[src/rtl/run_sequencer_pkg.sv]
// Shared types and default constants for the run sequencer and its BCD comparator.
package run_sequencer_pkg;

    typedef enum logic [1:0] {
        IDLE    = 2'd0,
        RUNNING = 2'd1,
        CRASHED = 2'd2
    } run_state_e;

    localparam int unsigned DEF_INIT_SPEED     = 6;
    localparam int unsigned DEF_MAX_SPEED      = 13;
    localparam int unsigned DEF_ACCEL_FRAMES   = 60;
    localparam int unsigned DEF_RESTART_FRAMES = 30;
    localparam int unsigned DEF_UNITS          = 5;

    localparam int unsigned SPEED_W = 4;
    localparam int unsigned DIGIT_W = 4;

endpackage

[src/rtl/run_sequencer_bcd_greater.sv]
// Combinational unsigned compare of two BCD numbers (index 0 = most significant digit).
module run_sequencer_bcd_greater
    import run_sequencer_pkg::*;
#(
    parameter int unsigned UNITS = DEF_UNITS
) (
    input  logic [UNITS-1:0][DIGIT_W-1:0] a_i,
    input  logic [UNITS-1:0][DIGIT_W-1:0] b_i,
    output logic                          gt_c_o
);

    logic gt_c;
    logic decided_c;

    // The first differing digit, scanning from the MSD, decides the result.
    always_comb begin
        gt_c      = 1'b0;
        decided_c = 1'b0;
        for (int i = 0; i < int'(UNITS); i++) begin
            if (!decided_c && (a_i[i] != b_i[i])) begin
                decided_c = 1'b1;
                gt_c      = (a_i[i] > b_i[i]);
            end
        end
    end

    assign gt_c_o = gt_c;

endmodule

[src/rtl/run_sequencer.sv]
// Game-run controller: starts/stops the distance meter, ramps speed and keeps the session high score.
module run_sequencer
    import run_sequencer_pkg::*;
#(
    parameter int unsigned INIT_SPEED     = DEF_INIT_SPEED,
    parameter int unsigned MAX_SPEED      = DEF_MAX_SPEED,
    parameter int unsigned ACCEL_FRAMES   = DEF_ACCEL_FRAMES,
    parameter int unsigned RESTART_FRAMES = DEF_RESTART_FRAMES,
    parameter int unsigned UNITS          = DEF_UNITS
) (
    input  logic                          clk,
    input  logic                          rst,
    input  logic                          timer_pulse,
    input  logic                          start,
    input  logic                          crash,
    input  logic [UNITS-1:0][DIGIT_W-1:0] digits,
    output logic [SPEED_W-1:0]            speed,
    output logic                          meter_rst,
    output logic [UNITS-1:0][DIGIT_W-1:0] hi_digits,
    output logic                          hi_paint,
    output run_state_e                    state
);

    localparam int unsigned CNT_MAX = (ACCEL_FRAMES > RESTART_FRAMES) ? ACCEL_FRAMES : RESTART_FRAMES;
    localparam int unsigned CNT_W   = $clog2(CNT_MAX + 1);

    run_state_e                    state_q, state_d;
    logic [SPEED_W-1:0]            speed_q, speed_d;
    logic [CNT_W-1:0]              cnt_q, cnt_d;
    logic [UNITS-1:0][DIGIT_W-1:0] hi_q, hi_d;
    logic                          hi_paint_q, hi_paint_d;
    logic                          meter_rst_q, meter_rst_d;
    logic                          start_q;
    logic                          start_armed_q;
    logic                          start_edge_c;
    logic                          hi_gt_c;

    run_sequencer_bcd_greater #(
        .UNITS (UNITS)
    ) u_bcd_greater (
        .a_i    (digits),
        .b_i    (hi_q),
        .gt_c_o (hi_gt_c)
    );

    // start_armed_q masks the first cycle after reset so a key already held is not an edge.
    assign start_edge_c = start_armed_q & start & ~start_q;

    always_ff @(posedge clk or posedge rst) begin
        if (rst) begin
            state_q       <= IDLE;
            speed_q       <= '0;
            cnt_q         <= '0;
            hi_q          <= '0;
            hi_paint_q    <= 1'b0;
            meter_rst_q   <= 1'b0;
            start_q       <= 1'b0;
            start_armed_q <= 1'b0;
        end else begin
            state_q       <= state_d;
            speed_q       <= speed_d;
            cnt_q         <= cnt_d;
            hi_q          <= hi_d;
            hi_paint_q    <= hi_paint_d;
            meter_rst_q   <= meter_rst_d;
            start_q       <= start;
            start_armed_q <= 1'b1;
        end
    end

    always_comb begin
        state_d     = state_q;
        speed_d     = speed_q;
        cnt_d       = cnt_q;
        hi_d        = hi_q;
        meter_rst_d = 1'b0;

        unique case (state_q)
            IDLE: begin
                if (start_edge_c) begin
                    meter_rst_d = 1'b1;
                    speed_d     = SPEED_W'(INIT_SPEED);
                    cnt_d       = '0;
                    state_d     = RUNNING;
                end
            end
            RUNNING: begin
                // Crash wins over any accel step or start edge in the same cycle.
                if (crash) begin
                    speed_d = '0;
                    cnt_d   = '0;
                    state_d = CRASHED;
                    if (hi_gt_c) begin
                        hi_d = digits;
                    end
                end else if (timer_pulse) begin
                    if (cnt_q == CNT_W'(ACCEL_FRAMES - 1)) begin
                        cnt_d   = '0;
                        speed_d = (speed_q >= SPEED_W'(MAX_SPEED)) ? SPEED_W'(MAX_SPEED)
                                                                   : speed_q + SPEED_W'(1);
                    end else begin
                        cnt_d = cnt_q + CNT_W'(1);
                    end
                end
            end
            CRASHED: begin
                if (start_edge_c && (cnt_q >= CNT_W'(RESTART_FRAMES))) begin
                    meter_rst_d = 1'b1;
                    speed_d     = SPEED_W'(INIT_SPEED);
                    cnt_d       = '0;
                    state_d     = RUNNING;
                end else if (timer_pulse && (cnt_q < CNT_W'(RESTART_FRAMES))) begin
                    cnt_d = cnt_q + CNT_W'(1);
                end
            end
            default: begin
                state_d = IDLE;
                speed_d = '0;
                cnt_d   = '0;
            end
        endcase

        hi_paint_d = hi_paint_q | (hi_d != '0);
    end

    assign state     = state_q;
    assign speed     = speed_q;
    assign meter_rst = meter_rst_q;
    assign hi_digits = hi_q;
    assign hi_paint  = hi_paint_q;

endmodule

[config.mk]
export PLATFORM = asap7
export DESIGN_NAME = run_sequencer
export DESIGN_NICKNAME = d
export VERILOG_FILES = /design/src/rtl/run_sequencer_pkg.sv /design/src/rtl/run_sequencer_bcd_greater.sv /design/src/rtl/run_sequencer.sv
export SDC_FILE = /design/constraint.sdc
export NUM_CORES = 1
export LEC_CHECK = 0
export ABC_AREA = 1
export BUFFER_PORTS_ARGS = -buffer_cell BUFx2_ASAP7_75t_R
export CAP_MARGIN = 10
export CORE_MARGIN = 1
export CORE_UTILIZATION = 62
export CORNER = BC
export DETAILED_ROUTE_END_ITERATION = 10
export PLACE_DENSITY = 0.95
export SETUP_SLACK_MARGIN = 10.0
export SYNTH_ARGS = -nofsm -noshare
export SYNTH_HDL_FRONTEND = slang
export SYNTH_SLANG_ARGS = --single-unit
export TNS_END_PERCENT = 50
[constraint.sdc]
# times in ps, capacitances in fF
create_clock -name clk -period 738 [get_ports clk]
set_input_delay 147.6 -clock clk [delete_from_list [all_inputs] [get_ports clk]]
set_output_delay 147.6 -clock clk [all_outputs]
set_load 2 [all_outputs]
==> qor.txt, run 1 <==
run status: finished, final reports clean
ANT cells: 0
Sink Count: 36
crit path capture type: flop
reg2reg path depth: 12
number of hold violations in the final report: 0
vias per cell: 5.95
Crit Path Max Fanout: 22
CP arrival: 412 ps
Multi-input gate area: 23.1 um2
pre-CTS WS: 315 ps
Worst setup SP type: input pin
sequential area share after synthesis: 33.6%
Worst-Margin Slew: 216 ps
clk_skew: 3.39 ps
top_reg_cell synth: DFFASRHQNx1
GRT Total Usage: 9.14%
Max Slew Vio Count: 0
register area: 13.6 um2
ratio of cells with drive above 1 in the final layout: 25.1%
fill cell count: 323
WL per Instance: 1.45 um
FP Rows: 29
Worst-Skew Late Latency: 39 ps
Worst-path clk slew: 27 ps
Crit Path Category: input pin to flop
CTS tree: built
I/O pin count: 53
Final HPWL DP: 583 um
worst endpoint required time: 763 ps
chip height: 10.1 um
final WL: 707 um
P per Cell Area: 10100 nW/um2
Detailed Routing Iterations Pass 1: 3
period utilisation layout: 52.4%
Max H-tree Level: 2
Worst Hold Depth: 1
M2 Use GR: 16.9%
routing usage on M4: 2.76%
global-route wire length before repair: 1200 um
PostCTS Resize Cnt: 0
GRT Max-Usage Layer: M3
Congestion Overflow GR: 0
flops & latches, synth: 36
Layout Nets: 454
asr flop ratio synth: 100%
maxcap violations: 0
initial DRC count: 62
Layout area overhead: 18.2%
Util after Layout: 76.1%
die area: 102 um2
initial core utilization: 64.4%
vias in the first global route: 2917
peak supply drop: 1.98 mV
RD Place Congestion: 0.538
IO buf count: 52
Post-DRT Antenna Nets: 0
Synth cell types: 32
RSZ-0062 raised after global routing: false
Worst slew margin: 32.6%
Mapped Cells: 338
Mapped Area: 40.6 um2
Final setup viols: 0
GR M3 Demand/Resource: 21.0%
mean post-synth cell area: 0.120 um2
Final WS setup: 351 ps
r2r setup slk: 415 ps
Hold Crit Class: flop to flop
Max clock buf depth: 2
cts bufs inserted: 5
setup TNS: 0 ps
setup bufs post-CTS: 0
Post-CTS Hold Buffers: 0
leakage power: 25.7 nW
largest net degree at the start of global routing: 37
FMAX: 2590 MHz
# DRC: 0
Ys Warns: 1
Core ar.: 63.0 um2
via count: 2906
Final Critical Period: 387 ps
die width: 10.1 um
CTS Root Buffer Type: BUFx2
==> cell usage in the layout (no fill, tap or decap), drive strengths merged <==
cell type | synthesis | layout
OAI22 | 4 | 4
INV | 72 | 74
AND3 | 10 | 10
MAJ | 2 | 2
NOR3 | 2 | 2
AOI211 | 1 | 1
OA21 | 6 | 6
DFFASRHQN | 36 | 36
XOR2 | 7 | 7
OR2 | 3 | 3
OA211 | 2 | 2
BUF | 5 | 59
OAI21 | 16 | 16
AND2 | 10 | 10
TIEHI | 1 | 37
AO21 | 11 | 11
OR5 | 2 | 2
NAND2 | 89 | 89
NOR2 | 38 | 38
AND4 | 1 | 1
NAND3 | 4 | 4
AOI22 | 2 | 2
XNOR2 | 2 | 2
AOI21 | 12 | 12
==> report_power, final <==
| part | total [mW] | internal, mW | switching (mW) |
|---|---|---|---|
| clock | 0.0443 | 0.0171 | 0.0273 |
| combinational | 0.298 | 0.126 | 0.172 |
| sequential | 0.144 | 0.107 | 0.0369 |
==> worst paths after layout <==
path | end | from
max | hi_paint | digits[13]
min | cnt_q[1] | cnt_q[1]
max reg2reg | hi_paint | hi_digits[15]
min reg2reg | cnt_q[1] | cnt_q[1]
max in group asynchronous | hi_digits[9] | rst
min in group asynchronous | speed[0] | rst
==> through the flow <==
| step | power (mW) | hold WS (ps) | cell area [um2] | cells |
|---|---|---|---|---|
| 6_report | 0.486 | 45.2 | 48.0 | 488 |
| 5_1_grt | 0.504 | 45.3 | 48.0 | 488 |
| 4_1_cts | 0.487 | 44.4 | 48.0 | 488 |
| 3_5_place_dp | 0.443 | 43.8 | 47.2 | 480 |
| 3_3_place_gp | 0.438 | 44.0 | 47.0 | 479 |
| 2_1_floorplan | 0.391 | 42.3 | 42.2 | 374 |
==> sequential cells by signal, indices dropped and copies added (netlist names) <==
name	cells
hi_digits	20
hi_paint	1
speed	4
meter_rst	1
state	2
start_armed_q	1
start_q	1
cnt_q	6
==> cell usage after synthesis, types with 4 or more instances <==
master | count | share of area [%]
AND2x2 | 9 | 1.9
NOR2x1 | 36 | 7.8
NAND2x1 | 78 | 17
AOI21x1 | 12 | 3.4
AO21x1 | 11 | 2.4
AND3x1 | 10 | 2.2
OAI22x1 | 4 | 1.4
NAND2x2 | 11 | 4.0
OA21x2 | 6 | 1.5
OAI21x1 | 16 | 4.6
INVx1 | 69 | 7.4
DFFASRHQNx1 | 36 | 34
NAND3x1 | 4 | 1.6
XOR2x2 | 7 | 2.8
==> worst max-delay path, cell delays in order <==
cell and delay (ps):
BUFx2 17, NAND2x1 14, NAND2x1 15, INVx1 9, NAND2x1 9, NOR2x1 12
NAND2x1 13, AOI21x1 10, OAI21x1 74, NAND2x1 22, NAND2x2 17, NOR2x1 12
NAND2x1 12, NOR2x1 10, NAND3x1 9
==> area by class of cell <==
cell class | count | area share (%)
sequential | 36 | 28.5
clock inverter | 2 | 0.365
tie | 37 | 3.37
clock buffer | 6 | 1.12
timing repair buffer | 53 | 8.33
tap | 58 | 3.53
multi-input combinational | 224 | 48.1
inverter | 72 | 6.69
==> kinds of logic after synthesis <==
logic type | synth area share (%)
compound gates | 15.1
fa+ha+maj | 0.647
simple gates | 37.5
xor+xnor | 3.59
flops | 33.6
buf+inv | 9.38
other cells | 0.108
==> per-layer routing <==
layer	vias to the layer above	routed length, um
M1	1167	-
M2	1545	219
M3	156	392
M4	38	59
M5	0	35
M6	0	0
M7	-	0
No activity file was read; power rests on OpenSTA's default activity.
==> run 2, diff against run 1 <==
Settings changed: ABC_AREA 1 to 0, CORE_UTILIZATION 62 to 50, PLACE_DENSITY 0.95 to 0.85.
Clock period 738 ps to 320 ps, I/O delays scaled along.
==> qor.txt, run 2 <==
Max H-tree Level: 2
die area: 104 um2
commonest non-fill, non-tap cell in the layout: BUFx2
period utilisation layout: 86.7%
Worst-path clk slew: 26 ps
vias per cell: 6.28
die width: 10.2 um
ANT cells: 0
GRT Total Usage: 8.15%
Final setup viols: 0
CP arrival: 314 ps
chip height: 10.2 um
GRT Max-Usage Layer: M3
Mapped Area: 33.6 um2
placed cells: 399
Worst setup SP type: flop
Crit Path Category: flop to flop
flops & latches, synth: 36
Core ar.: 66.0 um2
I/O pin count: 53
top-count cell post-synth: INVx1
top cells by area, synth: DFFASRHQNx1 41%, AND2x2 8.1%, AO21x1 6.8%, INVx1 5.3%, XOR2x2 5.3%
crit path capture type: flop
initial DRC count: 41
# DRC: 0
Worst-Skew Late Latency: 39 ps
top-area cell type share of the netlist area: 40.6%
via count: 2554
Post-CTS Hold Buffers: 0
CTS Root Buffer Type: BUFx2
r2r setup slk: 42 ps
Post-synth top cells: 41 x INVx1, 36 x DFFASRHQNx1, 31 x AND2x2
Hold Crit Class: input pin to flop
Max clock buf depth: 2
Layout Nets: 371
IO buf count: 52
worst endpoint required time: 357 ps
Final Critical Period: 278 ps
GR M3 Demand/Resource: 16.8%
asr flop ratio synth: 100%
RD Place Congestion: 0.536
Finished Layout Cells: 407
FMAX: 3600 MHz
Crit Path Max Fanout: 10
P per Cell Area: 23300 nW/um2
initial core utilization: 50.9%
Mapped Cells: 251
Congestion Overflow GR: 0
routing usage on M4: 3.67%
number of hold violations in the final report: 0
Ys Warns: 1
vias in the first global route: 2502
Final HPWL DP: 514 um
RSZ-0062 raised after global routing: false
global-route wire length before repair: 1070 um
Worst slew margin: 54.1%
leakage power: 22.0 nW
sequential area share after synthesis: 40.6%
PostCTS Resize Cnt: 0
ratio of cells with drive above 1 in the final layout: 40.1%
Pwr Total: 0.973 mW
setup bufs post-CTS: 0
CTS tree: built
mean post-synth cell area: 0.134 um2
cts bufs inserted: 5
WL per Instance: 1.60 um
setup TNS: 0 ps
Layout area overhead: 24.3%
Synth cell types: 31
maxcap violations: 0
Max Slew Vio Count: 0
Detailed Routing Iterations Pass 1: 4
Util after Layout: 63.2%
M2 Use GR: 16.7%
final WL: 652 um
Sink Count: 36
final hold slack: 21.8 ps
most frequent cells in the layout: 57 x BUFx2, 41 x INVx1, 37 x TIEHIx1, 36 x DFFASRHQNx1, 31 x AND2x2
Post-DRT Antenna Nets: 0
max reg flops: 20
Synth area leader: DFFASRHQNx1
largest net degree at the start of global routing: 24
Worst-Margin Slew: 147 ps
top_reg_cell synth: DFFASRHQNx1
peak supply drop: 4.17 mV
FP Rows: 30
run status: finished, final reports clean
clk_skew: 3.78 ps
==> run 2: cell count changes after synthesis, moves of 11 or more <==
cell	delta
NAND2x2	-11
NOR2x1	-29
OAI21x1	-13
INVx1	-28
AND2x2	+22
AO21x1	+15
NAND2x1	-72
==> run 2: cell type report <==
| class | count | area, um2 |
|---|---|---|
| tie | 37 | 1.62 |
| multi-input combinational | 168 | 17.7 |
| sequential | 36 | 13.6 |
| clock buffer | 8 | 1.01 |
| timing repair buffer | 57 | 4.23 |
| fill | 365 | 24.3 |
| tap | 60 | 1.75 |
| inverter | 41 | 1.79 |
==> run 2: layer usage <==
| layer | vias up | routed length (um) |
|---|---|---|
| M7 | - | 0 |
| M6 | 0 | 0 |
| M5 | 0 | 31 |
| M4 | 31 | 75 |
| M3 | 158 | 325 |
| M2 | 1366 | 220 |
| M1 | 999 | - |
==> run 2: worst max-delay path, cell delays in order (launching register included) <==
cell and delay (ps):
DFFASRHQNx1 53, OA211x2 34, AO21x1 16, OR4x1 28, OR5x1 34, AND3x1 35, OR3x1 27, AO21x1 15
OR5x1 32
==> run 2: final timing paths <==
kind | start | to | cells past startpoint
max reg2reg | hi_digits[6] | hi_paint | 8
min | start | start_q | 1
min reg2reg | speed[1] | speed[1] | 1
min in group asynchronous | rst | hi_digits[4] | 2
max | hi_digits[6] | hi_paint | 8
max in group asynchronous | rst | cnt_q[5] | 3
==> run 2: power by group <==
group / switching, mW / total (mW) / internal (mW)
Clock: 0.0574 / 0.135 / 0.0771
Combinational: 0.242 / 0.519 / 0.278
Sequential: 0.0793 / 0.319 / 0.240
Total: 0.379 / 0.973 / 0.595
==> run 2: stage by stage <==
step	area, um2	worst slack (ps)
4_1_cts	41.8	45.2
2_1_floorplan	35.2	51.4
5_1_grt	41.8	38.2
3_5_place_dp	40.8	21.9
3_3_place_gp	40.8	25.8
6_report	41.8	42.5
==> run 2: cell families (layout without fill, tap and decap cells) <==
group / count (synthesis) / in the layout / share of synthesized area, %
adder cells (fa/ha/maj): 3 / 3 / 1.17
flip-flops: 36 / 36 / 40.6
other: 1 / 37 / 0.130
AO/OA/AOI/OAI: 57 / 57 / 18.0
AND/OR/NAND/NOR: 90 / 90 / 25.0
XOR/XNOR: 18 / 18 / 8.59
buffers and inverters: 46 / 106 / 6.51
==> run 3, diff against run 2 <==
Settings changed: PLACE_DENSITY 0.85 to 0.78.
==> qor.txt, run 3 (synthesis results as in run 2) <==
via count: 2554
Worst-Margin Slew: 81.7 ps
# DRC: 0
Core ar.: 66.0 um2
Post-CTS Hold Buffers: 0
CP arrival: 314 ps
Post-DRT Antenna Nets: 0
crit path capture type: flop
leakage power: 22.0 nW
WL M2: 224 um
FMAX: 3560 MHz
final hold slack: 23.0 ps
Worst slew margin: 74.5%
run status: finished, final reports clean
Worst setup SP type: flop
Detailed Routing Iterations Pass 1: 4
maxcap violations: 0
largest net degree at the start of global routing: 37
Worst-Skew Late Latency: 38 ps
global-route wire length before repair: 1020 um
chip height: 10.2 um
CTS Root Buffer Type: BUFx2
Max clock buf depth: 2
initial DRC count: 60
cts bufs inserted: 5
Congestion Overflow GR: 0
WL per Instance: 1.52 um
die area: 104 um2
initial core utilization: 50.9%
CP Cell Sequence: OA211x2, AO21x1, OR4x1, OR5x1, NAND3x1, BUFx6f, AND3x1, OAI22x1, OR5x1
Final HPWL DP: 500 um
DR WL M4: 52 um
ANT cells: 0
most frequent cells in the layout: 58 x BUFx2, 41 x INVx1, 37 x TIEHIx1, 36 x DFFASRHQNx1, 31 x AND2x2
setup bufs post-CTS: 0
period utilisation layout: 87.7%
die width: 10.2 um
IO buf count: 52
CTS tree: built
pre-CTS WS: 23.8 ps
M3 Routed Length: 314 um
vias in the first global route: 2471
max reg flops: 20
RD Place Congestion: 0.532
commonest non-fill, non-tap cell in the layout: BUFx2
most numerous cell on the critical path: OR5x1
CP max-delay cell: DFFASRHQNx1
Layout area overhead: 24.0%
Crit Path Category: flop to flop
Final setup viols: 0
PostCTS Resize Cnt: 0
crit-path max cell delay: 55 ps
final WL: 621 um
Max Slew Vio Count: 0
setup TNS: 0 ps
Layout Nets: 373
Final Critical Period: 281 ps
ratio of cells with drive above 1 in the final layout: 40.2%
clk_skew: 3.36 ps
largest delay contributor family on the critical path: simple AND/OR/NAND/NOR gates
Sink Count: 36
FP Rows: 30
Worst-path clk slew: 24 ps
RSZ-0062 raised after global routing: false
Max H-tree Level: 2
Finished Layout Cells: 408
Crit Path Max Fanout: 10
worst endpoint required time: 353 ps
Hold Crit Class: input pin to flop
Pwr Total: 0.941 mW
Final WS setup: 39.3 ps
P per Cell Area: 22600 nW/um2
I/O pin count: 53
GRT Total Usage: 7.70%
peak supply drop: 4.18 mV
vias per cell: 6.26
WP buf/inv: 1
placed cells: 401
number of hold violations in the final report: 0
==> run 3: final cells by class <==
cell class | count | area (um2)
multi-input cells | 168 | 17.7
tie cells | 37 | 1.62
repair buffers | 59 | 4.46
flip-flops and latches | 36 | 13.6
inverters | 41 | 1.79
well taps | 60 | 1.75
fillers | 371 | 24.4
clock buffers | 7 | 0.671
==> run 3: per-stage QoR <==
stage | instance area, um2 | utilization, %
finish | 41.7 | 63.1
global route | 41.7 | 63.1
CTS | 41.7 | 63.1
detailed placement | 41.0 | 62.1
global placement | 41.0 | 62.1
floorplan | 35.2 | -
==> run 3: worst paths after layout <==
check / start / end / slack (ps) / cells after the start
worst max-delay path: hi_digits[6] / hi_paint / 39 / 9
worst min-delay path: start / start_q / 23 / 1
worst max register to register: hi_digits[6] / hi_paint / 39 / 9
worst min register to register: speed[1] / speed[1] / 47 / 1
max in group asynchronous: rst / start_armed_q / 250 / 3
min in group asynchronous: rst / cnt_q[3] / 49 / 3
==> run 3: layer usage <==
layer,vias up,global-route usage (%),part of all wire [%]
M7,-,0,0
M2,1391,15.5,36
M3,126,16.2,51
M5,0,2.60,5.0
M1,1002,-,-
M6,0,0,0
M4,35,3.23,8.4
==> run 3: report_power, final <==
group | leakage [nW] | internal, mW | switching (mW)
combinational | 17.5 | 0.281 | 0.241
sequential | 4.04 | 0.240 | 0.0789
clock | 0.489 | 0.0461 | 0.0543
total | 22.0 | 0.568 | 0.374
